--- config.mk ---
export PLATFORM = asap7
export DESIGN_NAME = io_console
export DESIGN_NICKNAME = d
export VERILOG_FILES = /design/src/rtl/io_console.sv
export SDC_FILE = /design/constraint.sdc
export NUM_CORES = 1
export LEC_CHECK = 0
export BUFFER_PORTS_ARGS = -buffer_cell BUFx2_ASAP7_75t_R
export CORE_MARGIN = 0.75
export CORE_UTILIZATION = 50
export CORNER = BC
export DETAILED_ROUTE_END_ITERATION = 8
export GPL_TIMING_DRIVEN = 1
export HOLD_SLACK_MARGIN = 2.0
export PLACE_DENSITY = 0.79
export RECOVER_POWER = 100
export SLEW_MARGIN = 0
export SYNTH_ARGS = -nofsm -noshare
export SYNTH_HDL_FRONTEND = slang
export SYNTH_SLANG_ARGS = --single-unit
--- constraint.sdc ---
# times in ps, capacitances in fF
create_clock -name CLOCK -period 579 [get_ports CLOCK]
set_input_delay 0 -clock CLOCK [delete_from_list [all_inputs] [get_ports CLOCK]]
set_output_delay 0 -clock CLOCK [all_outputs]
set_load 1 [all_outputs]
--- src/rtl/io_console.sv ---
// io_console -- text console on the CPU's external I/O bus.
//
// Takes one-cycle iow writes aimed at the console, queues the characters in
// a small FIFO (the CPU never waits) and renders them into a registered
// single-port text-buffer RAM. Handles the cursor, CR/LF/BS/FF, line wrap,
// scroll-up and clear-screen.
//
// Optional feature: define CONSOLE_TAB_EN to make 0x09 advance the cursor
// to the next multiple of 8 (wrapping to a new line past the last column).
// Without it, 0x09 is ignored like any other non-printable code.
//
// Ports:
//   CLOCK, RESET      clock, synchronous active-high reset
//   ioad/iowdt/iow    I/O write address, data, one-cycle strobe
//   rdad/ior/iordt    I/O read address, strobe, combinational read data
//   tb_addr/tb_wdata  text-buffer address and write data
//   tb_we             text-buffer write enable
//   tb_rdata          text-buffer read data, valid 1 cycle after tb_addr
//   busy              FSM not idle or FIFO not empty
//
// Registers (base CHAR_ADDR):
//   +0 W  push character
//   +1 R  {13'd0, ovf, fifo_full, busy}; an ior here clears ovf
//   +1 W  bit 1 queues a clear-screen (FF)
//   +2 RW cursor {3'd0, y[4:0], 2'd0, x[5:0]}; writes only when fully idle
module io_console #(
  parameter int         COLS       = 40,
  parameter int         ROWS       = 25,
  parameter int         TB_AW      = 11,
  parameter logic [7:0] CHAR_ADDR  = 8'h12,
  parameter int         FIFO_DEPTH = 4
) (
  input  logic             CLOCK,
  input  logic             RESET,
  input  logic [7:0]       ioad,
  input  logic [15:0]      iowdt,
  input  logic             iow,
  input  logic [7:0]       rdad,
  input  logic             ior,
  output logic [15:0]      iordt,
  output logic [TB_AW-1:0] tb_addr,
  output logic [7:0]       tb_wdata,
  output logic             tb_we,
  input  logic [7:0]       tb_rdata,
  output logic             busy
);

  localparam int PW = $clog2(FIFO_DEPTH);

  localparam logic [7:0]       STAT_REG   = CHAR_ADDR + 8'd1;
  localparam logic [7:0]       CUR_REG    = CHAR_ADDR + 8'd2;
  localparam logic [5:0]       X_MAX      = 6'(COLS - 1);
  localparam logic [4:0]       Y_MAX      = 5'(ROWS - 1);
  localparam logic [TB_AW-1:0] A_ONE      = TB_AW'(1);
  localparam logic [TB_AW-1:0] A_COLS     = TB_AW'(COLS);
  localparam logic [TB_AW-1:0] A_SCR_LAST = TB_AW'(COLS * (ROWS - 1) - 1);
  localparam logic [TB_AW-1:0] A_BLANK0   = TB_AW'(COLS * (ROWS - 1));
  localparam logic [TB_AW-1:0] A_LAST     = TB_AW'(COLS * ROWS - 1);
  localparam logic [PW:0]      CNT_FULL   = (PW + 1)'(FIFO_DEPTH);

  // SCROLL_PRE exists only so a printable that wraps off the last row can
  // finish its own write before the scroll starts reading.
  typedef enum logic [2:0] {
    ST_IDLE,
    ST_SCROLL_PRE,
    ST_SCROLL_RD,
    ST_SCROLL_WR,
    ST_SCROLL_BLANK,
    ST_CLEAR
  } state_e;

  state_e           state_q, state_d;
  logic [5:0]       x_q, x_d;
  logic [4:0]       y_q, y_d;
  logic [TB_AW-1:0] a_q, a_d;        // cell index for scroll/clear sweeps
  logic [TB_AW-1:0] addr_q, addr_d;
  logic             we_q, we_d;
  logic [7:0]       wdata_q, wdata_d;
  logic             copy_q, copy_d;  // scroll copy cycle: write RAM read data
  logic             ovf_q, ovf_d;

  logic [7:0]       fifo_q [FIFO_DEPTH];
  logic [PW-1:0]    wr_ptr_q, wr_ptr_d, rd_ptr_q, rd_ptr_d;
  logic [PW:0]      cnt_q, cnt_d;

  logic             fifo_empty, fifo_full;
  logic             pop, push_req, push_ok, cur_wr;
  logic             do_lf, wr_pend;
  logic [7:0]       ch, push_data;
  logic [TB_AW-1:0] cur_addr;
  logic             unused_ok;

`ifdef CONSOLE_TAB_EN
  localparam logic [6:0] TAB_LIM = 7'(COLS);
  logic [6:0] tab_x;
`endif

  assign fifo_empty = (cnt_q == '0);
  assign fifo_full  = (cnt_q == CNT_FULL);
  assign busy       = (state_q != ST_IDLE) || !fifo_empty;
  assign cur_addr   = TB_AW'(y_q) * A_COLS + TB_AW'(x_q);
  assign unused_ok  = ^{iowdt[15:13], iowdt[7:6]};

  assign tb_addr  = addr_q;
  assign tb_we    = we_q;
  assign tb_wdata = copy_q ? tb_rdata : wdata_q;

  always_comb begin
    iordt = '0;
    if (rdad == STAT_REG)     iordt = {13'd0, ovf_q, fifo_full, busy};
    else if (rdad == CUR_REG) iordt = {3'd0, y_q, 2'd0, x_q};
  end

  always_comb begin
    state_d = state_q;
    x_d     = x_q;
    y_d     = y_q;
    a_d     = a_q;
    addr_d  = addr_q;
    we_d    = 1'b0;
    wdata_d = wdata_q;
    copy_d  = 1'b0;
    pop     = 1'b0;
    do_lf   = 1'b0;
    wr_pend = 1'b0;
    ch      = fifo_q[rd_ptr_q];
`ifdef CONSOLE_TAB_EN
    tab_x   = '0;
`endif

    case (state_q)
      ST_IDLE: begin
        if (!fifo_empty) begin
          pop = 1'b1;
          if (ch >= 8'h20 && ch <= 8'h7E) begin
            addr_d  = cur_addr;
            we_d    = 1'b1;
            wdata_d = ch;
            wr_pend = 1'b1;
            if (x_q == X_MAX) begin
              x_d   = '0;
              do_lf = 1'b1;
            end else begin
              x_d = x_q + 6'd1;
            end
          end else begin
            case (ch)
              8'h0D: x_d = '0;
              8'h0A: do_lf = 1'b1;
              8'h08: begin
                // No wrap back to the previous row at column 0.
                if (x_q != '0) begin
                  x_d     = x_q - 6'd1;
                  addr_d  = cur_addr - A_ONE;
                  we_d    = 1'b1;
                  wdata_d = 8'h20;
                end
              end
              8'h0C: begin
                state_d = ST_CLEAR;
                a_d     = '0;
                addr_d  = '0;
                we_d    = 1'b1;
                wdata_d = 8'h20;
              end
`ifdef CONSOLE_TAB_EN
              8'h09: begin
                // 7-bit so a tab from the top octet cannot wrap to 0.
                tab_x = {1'b0, x_q[5:3], 3'b000} + 7'd8;
                if (tab_x >= TAB_LIM) begin
                  x_d   = '0;
                  do_lf = 1'b1;
                end else begin
                  x_d = tab_x[5:0];
                end
              end
`endif
              default: ;
            endcase
          end

          if (do_lf) begin
            if (y_q != Y_MAX) begin
              y_d = y_q + 5'd1;
            end else if (wr_pend) begin
              state_d = ST_SCROLL_PRE;
            end else begin
              state_d = ST_SCROLL_RD;
              a_d     = '0;
              addr_d  = A_COLS;
            end
          end
        end
      end

      ST_SCROLL_PRE: begin
        state_d = ST_SCROLL_RD;
        a_d     = '0;
        addr_d  = A_COLS;
      end

      // Read cell a+COLS this cycle; the registered RAM returns it next
      // cycle, when it is written straight through to cell a.
      ST_SCROLL_RD: begin
        state_d = ST_SCROLL_WR;
        addr_d  = a_q;
        we_d    = 1'b1;
        copy_d  = 1'b1;
      end

      ST_SCROLL_WR: begin
        if (a_q == A_SCR_LAST) begin
          state_d = ST_SCROLL_BLANK;
          a_d     = A_BLANK0;
          addr_d  = A_BLANK0;
          we_d    = 1'b1;
          wdata_d = 8'h20;
        end else begin
          state_d = ST_SCROLL_RD;
          a_d     = a_q + A_ONE;
          addr_d  = a_q + A_ONE + A_COLS;
        end
      end

      ST_SCROLL_BLANK: begin
        if (a_q == A_LAST) begin
          state_d = ST_IDLE;
          y_d     = Y_MAX;
        end else begin
          a_d    = a_q + A_ONE;
          addr_d = a_q + A_ONE;
          we_d   = 1'b1;
        end
      end

      ST_CLEAR: begin
        if (a_q == A_LAST) begin
          state_d = ST_IDLE;
          x_d     = '0;
          y_d     = '0;
        end else begin
          a_d    = a_q + A_ONE;
          addr_d = a_q + A_ONE;
          we_d   = 1'b1;
        end
      end

      default: state_d = ST_IDLE;
    endcase

    // Cursor writes only land when nothing is pending, so they can never
    // race a character that is still in flight.
    cur_wr = iow && (ioad == CUR_REG) && (state_q == ST_IDLE) && fifo_empty;
    if (cur_wr) begin
      x_d = (iowdt[5:0]  > X_MAX) ? X_MAX : iowdt[5:0];
      y_d = (iowdt[12:8] > Y_MAX) ? Y_MAX : iowdt[12:8];
    end

    push_req  = iow && ((ioad == CHAR_ADDR) || ((ioad == STAT_REG) && iowdt[1]));
    push_data = (ioad == CHAR_ADDR) ? iowdt[7:0] : 8'h0C;
    // A pop in the same cycle frees a slot even when full.
    push_ok   = push_req && (!fifo_full || pop);
    wr_ptr_d  = wr_ptr_q + PW'(push_ok);
    rd_ptr_d  = rd_ptr_q + PW'(pop);
    cnt_d     = cnt_q + (PW + 1)'(push_ok) - (PW + 1)'(pop);

    ovf_d = ovf_q;
    if (ior && (rdad == STAT_REG)) ovf_d = 1'b0;
    if (push_req && !push_ok)      ovf_d = 1'b1;
  end

  always_ff @(posedge CLOCK) begin
    if (RESET) begin
      state_q  <= ST_IDLE;
      x_q      <= '0;
      y_q      <= '0;
      a_q      <= '0;
      addr_q   <= '0;
      we_q     <= 1'b0;
      wdata_q  <= 8'h20;
      copy_q   <= 1'b0;
      ovf_q    <= 1'b0;
      wr_ptr_q <= '0;
      rd_ptr_q <= '0;
      cnt_q    <= '0;
    end else begin
      state_q  <= state_d;
      x_q      <= x_d;
      y_q      <= y_d;
      a_q      <= a_d;
      addr_q   <= addr_d;
      we_q     <= we_d;
      wdata_q  <= wdata_d;
      copy_q   <= copy_d;
      ovf_q    <= ovf_d;
      wr_ptr_q <= wr_ptr_d;
      rd_ptr_q <= rd_ptr_d;
      cnt_q    <= cnt_d;
    end
  end

  // Storage only; occupancy is tracked by the reset pointers.
  always_ff @(posedge CLOCK) begin
    if (push_ok) fifo_q[wr_ptr_q] <= push_data;
  end

endmodule

* Yosys cells after proc, flatten, opt, wreduce, memory -nomap -nowiden
Memory sizes are Yosys's and may differ from the RTL's. A register that Yosys moved wholly into a read port is not among the register bits. Cells that the tools add are included.
Operators by class: add/sub/neg operators 11, equality and inequality tests 32, mux-type cells 77, multipliers 1, reductions and logical operators 32, magnitude comparators 4
Operators with widths (count):
- two-way mux 11 bit | 15
- one-hot mux 11 bit (5 select lines) | 1
- two-way mux 8 bit | 6
- one-hot mux 11 bit (4 select lines) | 1
- two-way mux 6 bit | 7
- equality test 8 x 5 -> 1 bit, second input constant | 5
- two-way mux 5 bit | 7
- equality test 8 x 4 -> 1 bit, second input constant | 4
- one-hot mux 8 bit (2 select lines) | 2
- two-way mux 13 bit | 2
- one-hot mux 6 bit (2 select lines) | 2
- equality test 11 x 10 -> 1 bit, second input constant | 2
- one-hot mux 11 bit (2 select lines) | 1
- two-way mux 3 bit | 7
- two-way mux 1 bit | 20
- != test 3 bit, second input constant | 5
- one-hot mux 3 bit (5 select lines) | 1
- one-hot mux 5 bit (3 select lines) | 1
- adder 11 x 1 -> 11 bit, second input constant | 1
- adder 11 x 6 -> 11 bit | 1
- adder 11 x 6 -> 11 bit, second input constant | 1
- subtractor 11 x 1 -> 11 bit, second input constant | 1
- != test 5 bit, second input constant | 2
- AND reduction 5 bit | 2
- 36 further kinds | 60
Word-level totals: word-level logic and storage cells 170, memory bits (writable) 32, memories 1, register bits after elaboration 54
Memories:
- fifo_q | depth 4, bits a word 8, rd ports 1, clocked after memory_dff 1, wr ports 1, line 82 | logic [7:0] fifo_q [FIFO_DEPTH];

* Logic depth before layout (Yosys ltp)
Gate-level depths: netlist (run 1).
depth in word-level cells 11, depth in mapped cells 13, gate-level depth less buffers 12

* Worst setup path before layout (run 1)
Ideal clock, no wire load.
path type reg2reg, from reg y_q[3], to reg addr_q[10], in the netlist tb_addr[10], data arrival time 308.3 ps, setup slack 255.4 ps, buffers on the path 1, period minus slack after synthesis 323.6 ps, data required time 563.7 ps, stages on the path, launching flop included 13, library setup time 15.3 ps, path through DFFHQNx1 -> BUFx2 -> XOR2x2 -> NAND2x1 -> FAx1 -> XOR2x2 -> XNOR2x2 -> AO21x1 -> AND2x2 -> OR4x1 -> OR3x1 -> OA211x2 -> AOI21x1
On the way: cells in the longest elaborated chain, start to end 11, elaborated cells on any way between the ends 12, classes of those cells add/sub (2); mul (1); eq/ne (1); mux (8)
RTL lines:
- start: declaration | line 74 | logic [4:0] y_q, y_d;
- start signal: assignment | line 289 | y_q <= y_d;
- multiplier 5 x 3 -> 8 bit | line 101 | assign cur_addr = TB_AW'(y_q) * A_COLS + TB_AW'(x_q);
- adder 11 x 6 -> 11 bit | line 101
- subtractor 11 x 1 -> 11 bit | line 154 | addr_d = cur_addr - A_ONE;
- two-way mux 11 bit | line 152 | if (x_q != '0) begin
- one-hot mux 11 bit (2 select lines) | line 147 | case (ch)
- two-way mux 11 bit | line 135 | if (ch >= 8'h20 && ch <= 8'h7E) begin
- two-way mux 11 bit | line 185 | end else if (wr_pend) begin
- two-way mux 11 bit | line 183 | if (y_q != Y_MAX) begin
- two-way mux 11 bit (*) | line 182 | if (do_lf) begin
- two-way mux 11 bit (*) | line 133 | if (!fifo_empty) begin
- one-hot mux 11 bit (5 select lines) (*) | line 131 | case (state_q)
- end signal: assignment | line 291 | addr_q <= addr_d;
- end: declaration | line 76 | logic [TB_AW-1:0] addr_q, addr_d;
Every way passes the cells marked *; elsewhere a longest branch is shown, timed or not. The select of a mux whose other input is x is not followed. A chain may end at the register's enable or synchronous reset.

==> results by group, run 1 <==
Status
  • Run status: complete, no violations

Setup path
  • Reg2reg start: rd_ptr_q[1]$_SDFF_PP0_
  • CP Capture Type: flip-flop
  • WS Path Type: flip-flop to flip-flop
  • Critical Path AT: ~480 ps
  • Reg2Reg Depth: 8
  • Worst-path maximum fanout: 25
  • Startpoint Class: flip-flop
  • Reg2reg end: x_q[2]$_SDFFE_PP0P_
  • Reg2reg setup slack: 151 ps
  • Critical path required time: 626 ps

Min path
  • Cell count of the worst hold path: 6
  • Hold Path Origin: iowdt[12]
  • HP Class: primary input to flip-flop
  • Hold EP: y_q[4]$_SDFFE_PP0P_

Synthesis
  • Most common cell in the synthesized netlist: DFFHQNx1
  • Ranking of synthesized cells by area: DFFHQNx1 25%, NAND2x1 6.5%, OA21x2 6.3%
  • Compound-gate portion of the synthesized area: 31.8%
  • Async S/R FF share, synth: 0%
  • Synth top area share: approximately 25%
  • Cell area after technology mapping: between 100 and 150 um2
  • Netlist cell types: 51
  • Area leader, netlist: DFFHQNx1
  • Main combinational cell family by area after synthesis: compound AO/OA/AOI/OAI gates
  • Yosys reg bits: 85
  • Simple-Gate Fraction of Synth Area: 29.3%
  • Register area share after synthesis: 24.7%
  • Mapped Avg Cell Area: 0.121 um2
  • Post-synthesis adder-cell area fraction: 0.946%
  • Synth top cells by count: 85 x DFFHQNx1, 74 x NAND2x1, 64 x INVx1, 62 x OA21x2, 60 x NOR2x1
  • Ys Warns: 1
  • Xor and xnor area share after synthesis: 4.96%
  • Synth Flop Type: DFFHQNx1
  • Synthesized instance count: between 800 and 900

Die
  • Initial Utilization: 50.6%
  • Vert. Die Dim: ~16 um
  • Die X: 15.7 um
  • Die area: ~240 um2
  • Placeable Area: 198 um2
  • # rows: 52
  • I/O pin cnt: 81

Route
  • Via count: 7730
  • Routed length per placed instance: 2.05 um
  • Final wirelength: 2070 um
  • Final ANT Viol Nets: 0
  • Vias per cell: 7.68
  • DRC Markers: 0
  • Initial DRC count: 190
  • TritonRoute pass-1 iters: 4

GRT
  • Grt ovf: 0
  • Largest net degree at the start of global routing: 38
  • First-pass GRT wire length: ~3300 um
  • Vias in the first global route: between 7000 and 8000
  • Total GRT Usage: approximately a tenth

Clock tree
  • Root Driver: BUFx4
  • CTS Buf Count: 9
  • Worst skew pair latency: 50 ps
  • Sink Count: 85
  • # resized after CTS: 0
  • Post-CTS Hold Buffers: 43
  • H-tree levels: 3
  • CTS tree: done
  • Clock Tree Buf Depth: 2
  • Clk slew on worst S/H paths: 21 ps
  • Post-CTS setup buffers: 0

Finish
  • Diodes inserted: 0
  • Final cell area excluding filler cells: around 110 um2
  • Share of cells above drive strength 1: 39.1%
  • Post-layout util: between 50% and 60%
  • Nets: 946
  • Area Growth Syn to Fin: 8.50%

Placed design
  • Placed inst area: 103 um2
  • # port buffers: 72
  • Final HPWL DP: 1550 um
  • GPL Wtd Cong: 0.580

STA
  • Rel. slew slack: 41.2%
  • Hold Vio Cnt, Final: 0
  • Setup violations, final: 0
  • Worst-margin pin slew: roughly 190 ps
  • Tmin final: approximately 430 ps
  • Final Max Tran Viols: 0
  • RSZ-0062 raised after global routing: no
  • Worst clock skew: 3.74 ps
  • Fmax: 2340 MHz
  • Setup TNS: 0 ps
  • Final worst path period share: 73.9%

Power
  • Pwr dens: 10400 mW/mm2
  • Total power: 1.13 mW
  • Leak Pwr: between 70 and 80 nW
  • Peak supply drop: 3.15 mV

Run
  • Max-cap violations: 0
==> cell usage in the layout (no fill, tap or decap), types with 11 or more instances in the layout <==
| cell | n |
|---|---|
| AND2x2 | 53 |
| AND3x1 | 29 |
| AND4x1 | 11 |
| AO211x2 | 14 |
| AO21x1 | 56 |
| AO32x1 | 15 |
| AOI211x1 | 18 |
| AOI21x1 | 25 |
| BUFx2 | 117 |
| DFFHQNx1 | 85 |
| INVx1 | 66 |
| NAND2x1 | 74 |
| NOR2x1 | 60 |
| OA211x2 | 30 |
| OA21x2 | 62 |
| OAI21x1 | 13 |
| OR2x2 | 17 |
| OR3x1 | 33 |
| OR4x1 | 22 |
| XNOR2x2 | 23 |
==> where the power goes <==
group / internal [mW] / switching (mW) / leakage [nW]
sequential: 0.276 / 0.0519 / 12.8
clock: 0.0834 / 0.0848 / 1.74
combinational: 0.303 / 0.328 / 56.0
total: 0.663 / 0.465 / 70.5
==> area by class of cell <==
class | count | area, um2
clock buffer | 14 | 1.85
clock inverter | 2 | 0.437
fill | 1024 | 89.2
inverter | 67 | 2.96
multi-input combinational | 615 | 67.0
sequential | 85 | 24.8
tap | 104 | 3.03
tie | 5 | 0.219
timing repair buffer | 115 | 8.38
==> per-layer routing <==
| metal | up-vias | wire length [um] | track usage (%) |
|---|---|---|---|
| M7 | - | 0 | 0 |
| M6 | 0 | 0 | 0 |
| M5 | 0 | 54 | 2.00 |
| M4 | 73 | 184 | 2.31 |
| M3 | 455 | 1050 | 22.0 |
| M2 | 4153 | 773 | 23.6 |
| M1 | 3049 | - | - |
==> worst max-delay path, cell delays in order, from the launching register on <==
cell and delay (ps):
DFFHQNx1 79, INVx1 105, AOI211x1 37, OA222x2 36, AND4x1 37, OA21x2 31
AO21x1 43, AO21x1 24, OA211x2 22
==> how the worst max path moves through the flow <==
| stage | start | to | slack [ps] | depth (start not counted) |
|---|---|---|---|---|
| after floorplan | y_q[3]$_SDFFE_PP0P_ | tb_addr[10]$_SDFFE_PP0P_ | 255 | 12 |
| after CTS | rd_ptr_q[1]$_SDFF_PP0_ | y_q[3]$_SDFFE_PP0P_ | 215 | 9 |
| after global routing | rd_ptr_q[1]$_SDFF_PP0_ | y_q[3]$_SDFFE_PP0P_ | 138 | 9 |
| final | rd_ptr_q[1]$_SDFF_PP0_ | x_q[2]$_SDFFE_PP0P_ | 151 | 8 |
| after detailed placement | rd_ptr_q[1]$_SDFF_PP0_ | y_q[1]$_SDFFE_PP0P_ | 219 | 8 |
| after global placement | rd_ptr_q[1]$_SDFF_PP0_ | y_q[1]$_SDFFE_PP0P_ | 219 | 8 |
==> kinds of logic after synthesis <==
logic type      after synthesis
xor+xnor                     31
simple gates                319
compound gates              260
buf+inv                     125
flops                        85
other cells                   1
fa+ha+maj                     5
==> state kept, by name (all words and copies together) (netlist names) <==
signal / flops
copy_q: 1
a_q: 11
x_q: 6
rd_ptr_q: 2
tb_addr: 11
wdata_q: 7
cnt_q: 3
y_q: 5
wr_ptr_q: 2
tb_we: 1
ovf_q: 1
state_q: 3
fifo_q: 32
==> stage by stage <==
stage,hold slack [ps],worst slack [ps],instances
final,3.56,151,1007
after floorplan,7.40,255,830
after detailed placement,31.2,219,948
after global routing,3.67,138,1007
after CTS,2.86,215,1007
after global placement,30.5,219,948
Note: power is estimated with default switching activity, not from simulation.
==> run 2: changes to the inputs <==
Settings changed: PLACE_DENSITY 0.79 to 0.82.
Clock period 579 ps to 370 ps, I/O delays scaled along.
==> run 2 against run 1 <==
Net effect: sequential power increased by 47%; critical path depth increased by 2; register-to-register slack got worse by 130 ps; cell area increased by 0.78%; largest power group unchanged; critical path type unchanged.
==> results by group, run 2 (same netlist as run 1, synthesis figures left out) <==
Die
  • I/O pin cnt: 81 (unchanged)
  • # rows: 52 (unchanged)
  • Initial Utilization: 50.6% (unchanged)
  • Placeable Area: 198 um2 (unchanged)
  • Vert. Die Dim: 15.7 um (unchanged)
  • Die area: 245 um2 (unchanged)
  • Die X: 15.7 um (unchanged)

Min path
  • Cell count of the worst hold path: 6 (unchanged)
  • Hold EP: y_q[4]$_SDFFE_PP0P_
  • Hold Path Origin: iowdt[12]
  • HP Class: primary input to flip-flop

Clock tree
  • Sink Count: 85 (unchanged)
  • Root Driver: BUFx4
  • H-tree levels: 3 (unchanged)
  • CTS tree: done
  • Clk slew on worst S/H paths: 21 ps (about the same)
  • CTS Buf Count: 9 (unchanged)
  • Worst skew pair latency: 50 ps (about the same)
  • Clock Tree Buf Depth: 2 (unchanged)

Setup path
  • Reg2Reg Depth: 10 (+2)
  • WS Path Type: flip-flop to flip-flop
  • CP Capture Type: flip-flop
  • Crit path max-delay family: simple AND/OR/NAND/NOR gates
  • Most frequent CP cell: BUFx2
  • Reg2reg setup slack: 24 ps (-126 ps)
  • CP max stage cell: INVx3
  • Critical path buffer and inverter count: 3 (+2)
  • Startpoint Class: flip-flop
  • Critical path required time: 412 ps (-214 ps)
  • Reg2reg end: y_q[3]$_SDFFE_PP0P_
  • Critical Path AT: 388 ps (-88 ps)
  • Worst-path maximum fanout: 25 (unchanged)
  • CP cell instances: BUFx2 -> INVx3 -> AOI211x1 -> OR4x1 -> OR5x1 -> OA31x2 -> OA22x2 -> OR3x1 -> AOI21x1 -> BUFx2
  • Slowest stage delay, CP: 41 ps (-64 ps)
  • Reg2reg start: rd_ptr_q[1]$_SDFF_PP0_

Run
  • Max-cap violations: 0 (unchanged)

STA
  • Setup violations, final: 0 (unchanged)
  • Setup TNS: 0 ps (unchanged)
  • Hold Vio Cnt, Final: 0 (unchanged)
  • Fmax: 2890 MHz (+24%)
  • Hold slack: 3.00 ps (-0.560 ps)
  • Rel. slew slack: 61.2% (+20 points)
  • Final worst path period share: 93.4% (+19 points)
  • Tmin final: 346 ps (-82.6 ps)
  • Final WS setup: 24.5 ps (-126 ps)
  • RSZ-0062 raised after global routing: no
  • Worst clock skew: 3.86 ps (+0.124 ps)
  • Final Max Tran Viols: 0 (unchanged)
  • Worst-margin pin slew: 124 ps (-64.0 ps)

Route
  • Initial DRC count: 158 (-17%)
  • Via count: 7925 (+2.5%)
  • TritonRoute pass-1 iters: 4 (unchanged)
  • Final wirelength: 2090 um (+1.3%)
  • Routed length per placed instance: 2.06 um (+0.21%)
  • DRC Markers: 0 (unchanged)
  • Vias per cell: 7.78 (+1.4%)
  • Final ANT Viol Nets: 0 (unchanged)

Placed design
  • Worst slack, placed: 31.4 ps (-188 ps)
  • GPL Wtd Cong: 0.583 (+0.60%)
  • # port buffers: 72 (unchanged)
  • Final HPWL DP: 1590 um (+2.2%)
  • # placed instances: 964 (+1.7%)

Finish
  • Multi-input gate area: 67.0 um2 (unchanged)
  • Top reg by flops: fifo_q
  • Nets: 957 (+1.2%)
  • Most common cell after layout, fill and taps aside: BUFx2
  • Diodes inserted: 0 (unchanged)
  • Most frequent cells in the layout: 118 x BUFx2, 85 x DFFHQNx1, 74 x NAND2x1
  • Fillers: 1014 (-0.98%)
  • Share of cells above drive strength 1: 39.9% (+0.84 points)
  • FF/Latch Area: 24.8 um2 (unchanged)
  • Area Growth Syn to Fin: 9.35%
  • Max reg flops: 32 (unchanged)
  • Post-route insts no fill: 1018 (+1.1%)

Power
  • Leak Pwr: 72.1 nW (+2.3%)
  • Comb pwr share: 57.6% (+1.6 points)
  • Peak supply drop: 4.87 mV (+55%)
  • Clk pwr share: 15.2% (+0.3 points)
  • Net Sw Frac: 40.7% (-0.54 points)
  • Internal Power: 1.05 mW (+59%)
  • Sw power: 0.722 mW (+55%)
  • Seq pwr share: 27.2% (-1.9 points)
  • Pwr dens: 16200 mW/mm2 (+56%)

GRT
  • Grt ovf: 0 (unchanged)
  • First-pass GRT wire length: 3380 um (+1.4%)
  • Largest net degree at the start of global routing: 26 (-32%)
  • Vias in the first global route: 7290 (+1.9%)
  • Total GRT Usage: 10.4% (+0.080 points)

Status
  • Run status: complete, no violations
## run 2: per-layer routing
metal,vias to the layer above,GRT usage (%),wire length [um]
M7,-,0,0
M6,0,0,0
M5,0,2.14,50
M4,82,2.26,204
M3,482,22.4,1080
M2,4289,23.5,759
M1,3072,-,-
## run 2: final cells by class
class,count,share of cell area (%)
clock buffer,15,1.90
clock inverter,1,0.0666
inverter,67,2.73
multi-input combinational,615,61.2
sequential,85,22.6
tap,104,2.77
tie,5,0.200
timing repair buffer,126,8.52
## run 2: metrics by stage
| stage | total power, mW | utilization, % | instance area, um2 |
|---|---|---|---|
| floorplan | 1.44 | - | 100 |
| global placement | 1.51 | 53.0 | 105 |
| detailed placement | 1.51 | 53.0 | 105 |
| CTS | 1.78 | 55.5 | 110 |
| global route | 1.83 | 55.3 | 110 |
| finish | 1.78 | 55.3 | 110 |
## run 2: power groups by stage
stage,clock network [mW],registers [mW],logic (mW)
detailed placement,0,0.497,1.02
floorplan,0,0.477,0.964
CTS,0.271,0.483,1.03
finish,0.270,0.482,1.02
global placement,0,0.497,1.01
global route,0.280,0.485,1.06
## run 2: worst reg2reg max path, stage delays in order (launching register included)
cell      delay (ps)
DFFHQNx1          37
BUFx2             35
INVx3             45
AOI211x1          32
OR4x1             36
OR5x1             41
OA31x2            26
OA22x2            30
OR3x1             30
AOI21x1            9
BUFx2             16
## run 2: how the worst max path moves through the flow
stage	start	endpoint	slack, ps	cells after the start
CTS	y_q[1]$_SDFFE_PP0P_	tb_addr[10]$_SDFFE_PP0P_	33	10
global route	rd_ptr_q[1]$_SDFF_PP0_	y_q[3]$_SDFFE_PP0P_	11	10
global placement	y_q[1]$_SDFFE_PP0P_	tb_addr[10]$_SDFFE_PP0P_	36	10
finish	rd_ptr_q[1]$_SDFF_PP0_	y_q[3]$_SDFFE_PP0P_	24	10
detailed placement	y_q[1]$_SDFFE_PP0P_	tb_addr[10]$_SDFFE_PP0P_	31	10
floorplan	y_q[3]$_SDFFE_PP0P_	tb_addr[10]$_SDFFE_PP0P_	46	12
## run 2: repair_timing
item,4_1_cts,5_1_grt
setup buffers,0,0
hold endpoints to repair,58,0
hold buffers,38,0
endpoints found under the setup margin,0,0
gates resized for setup,0,0
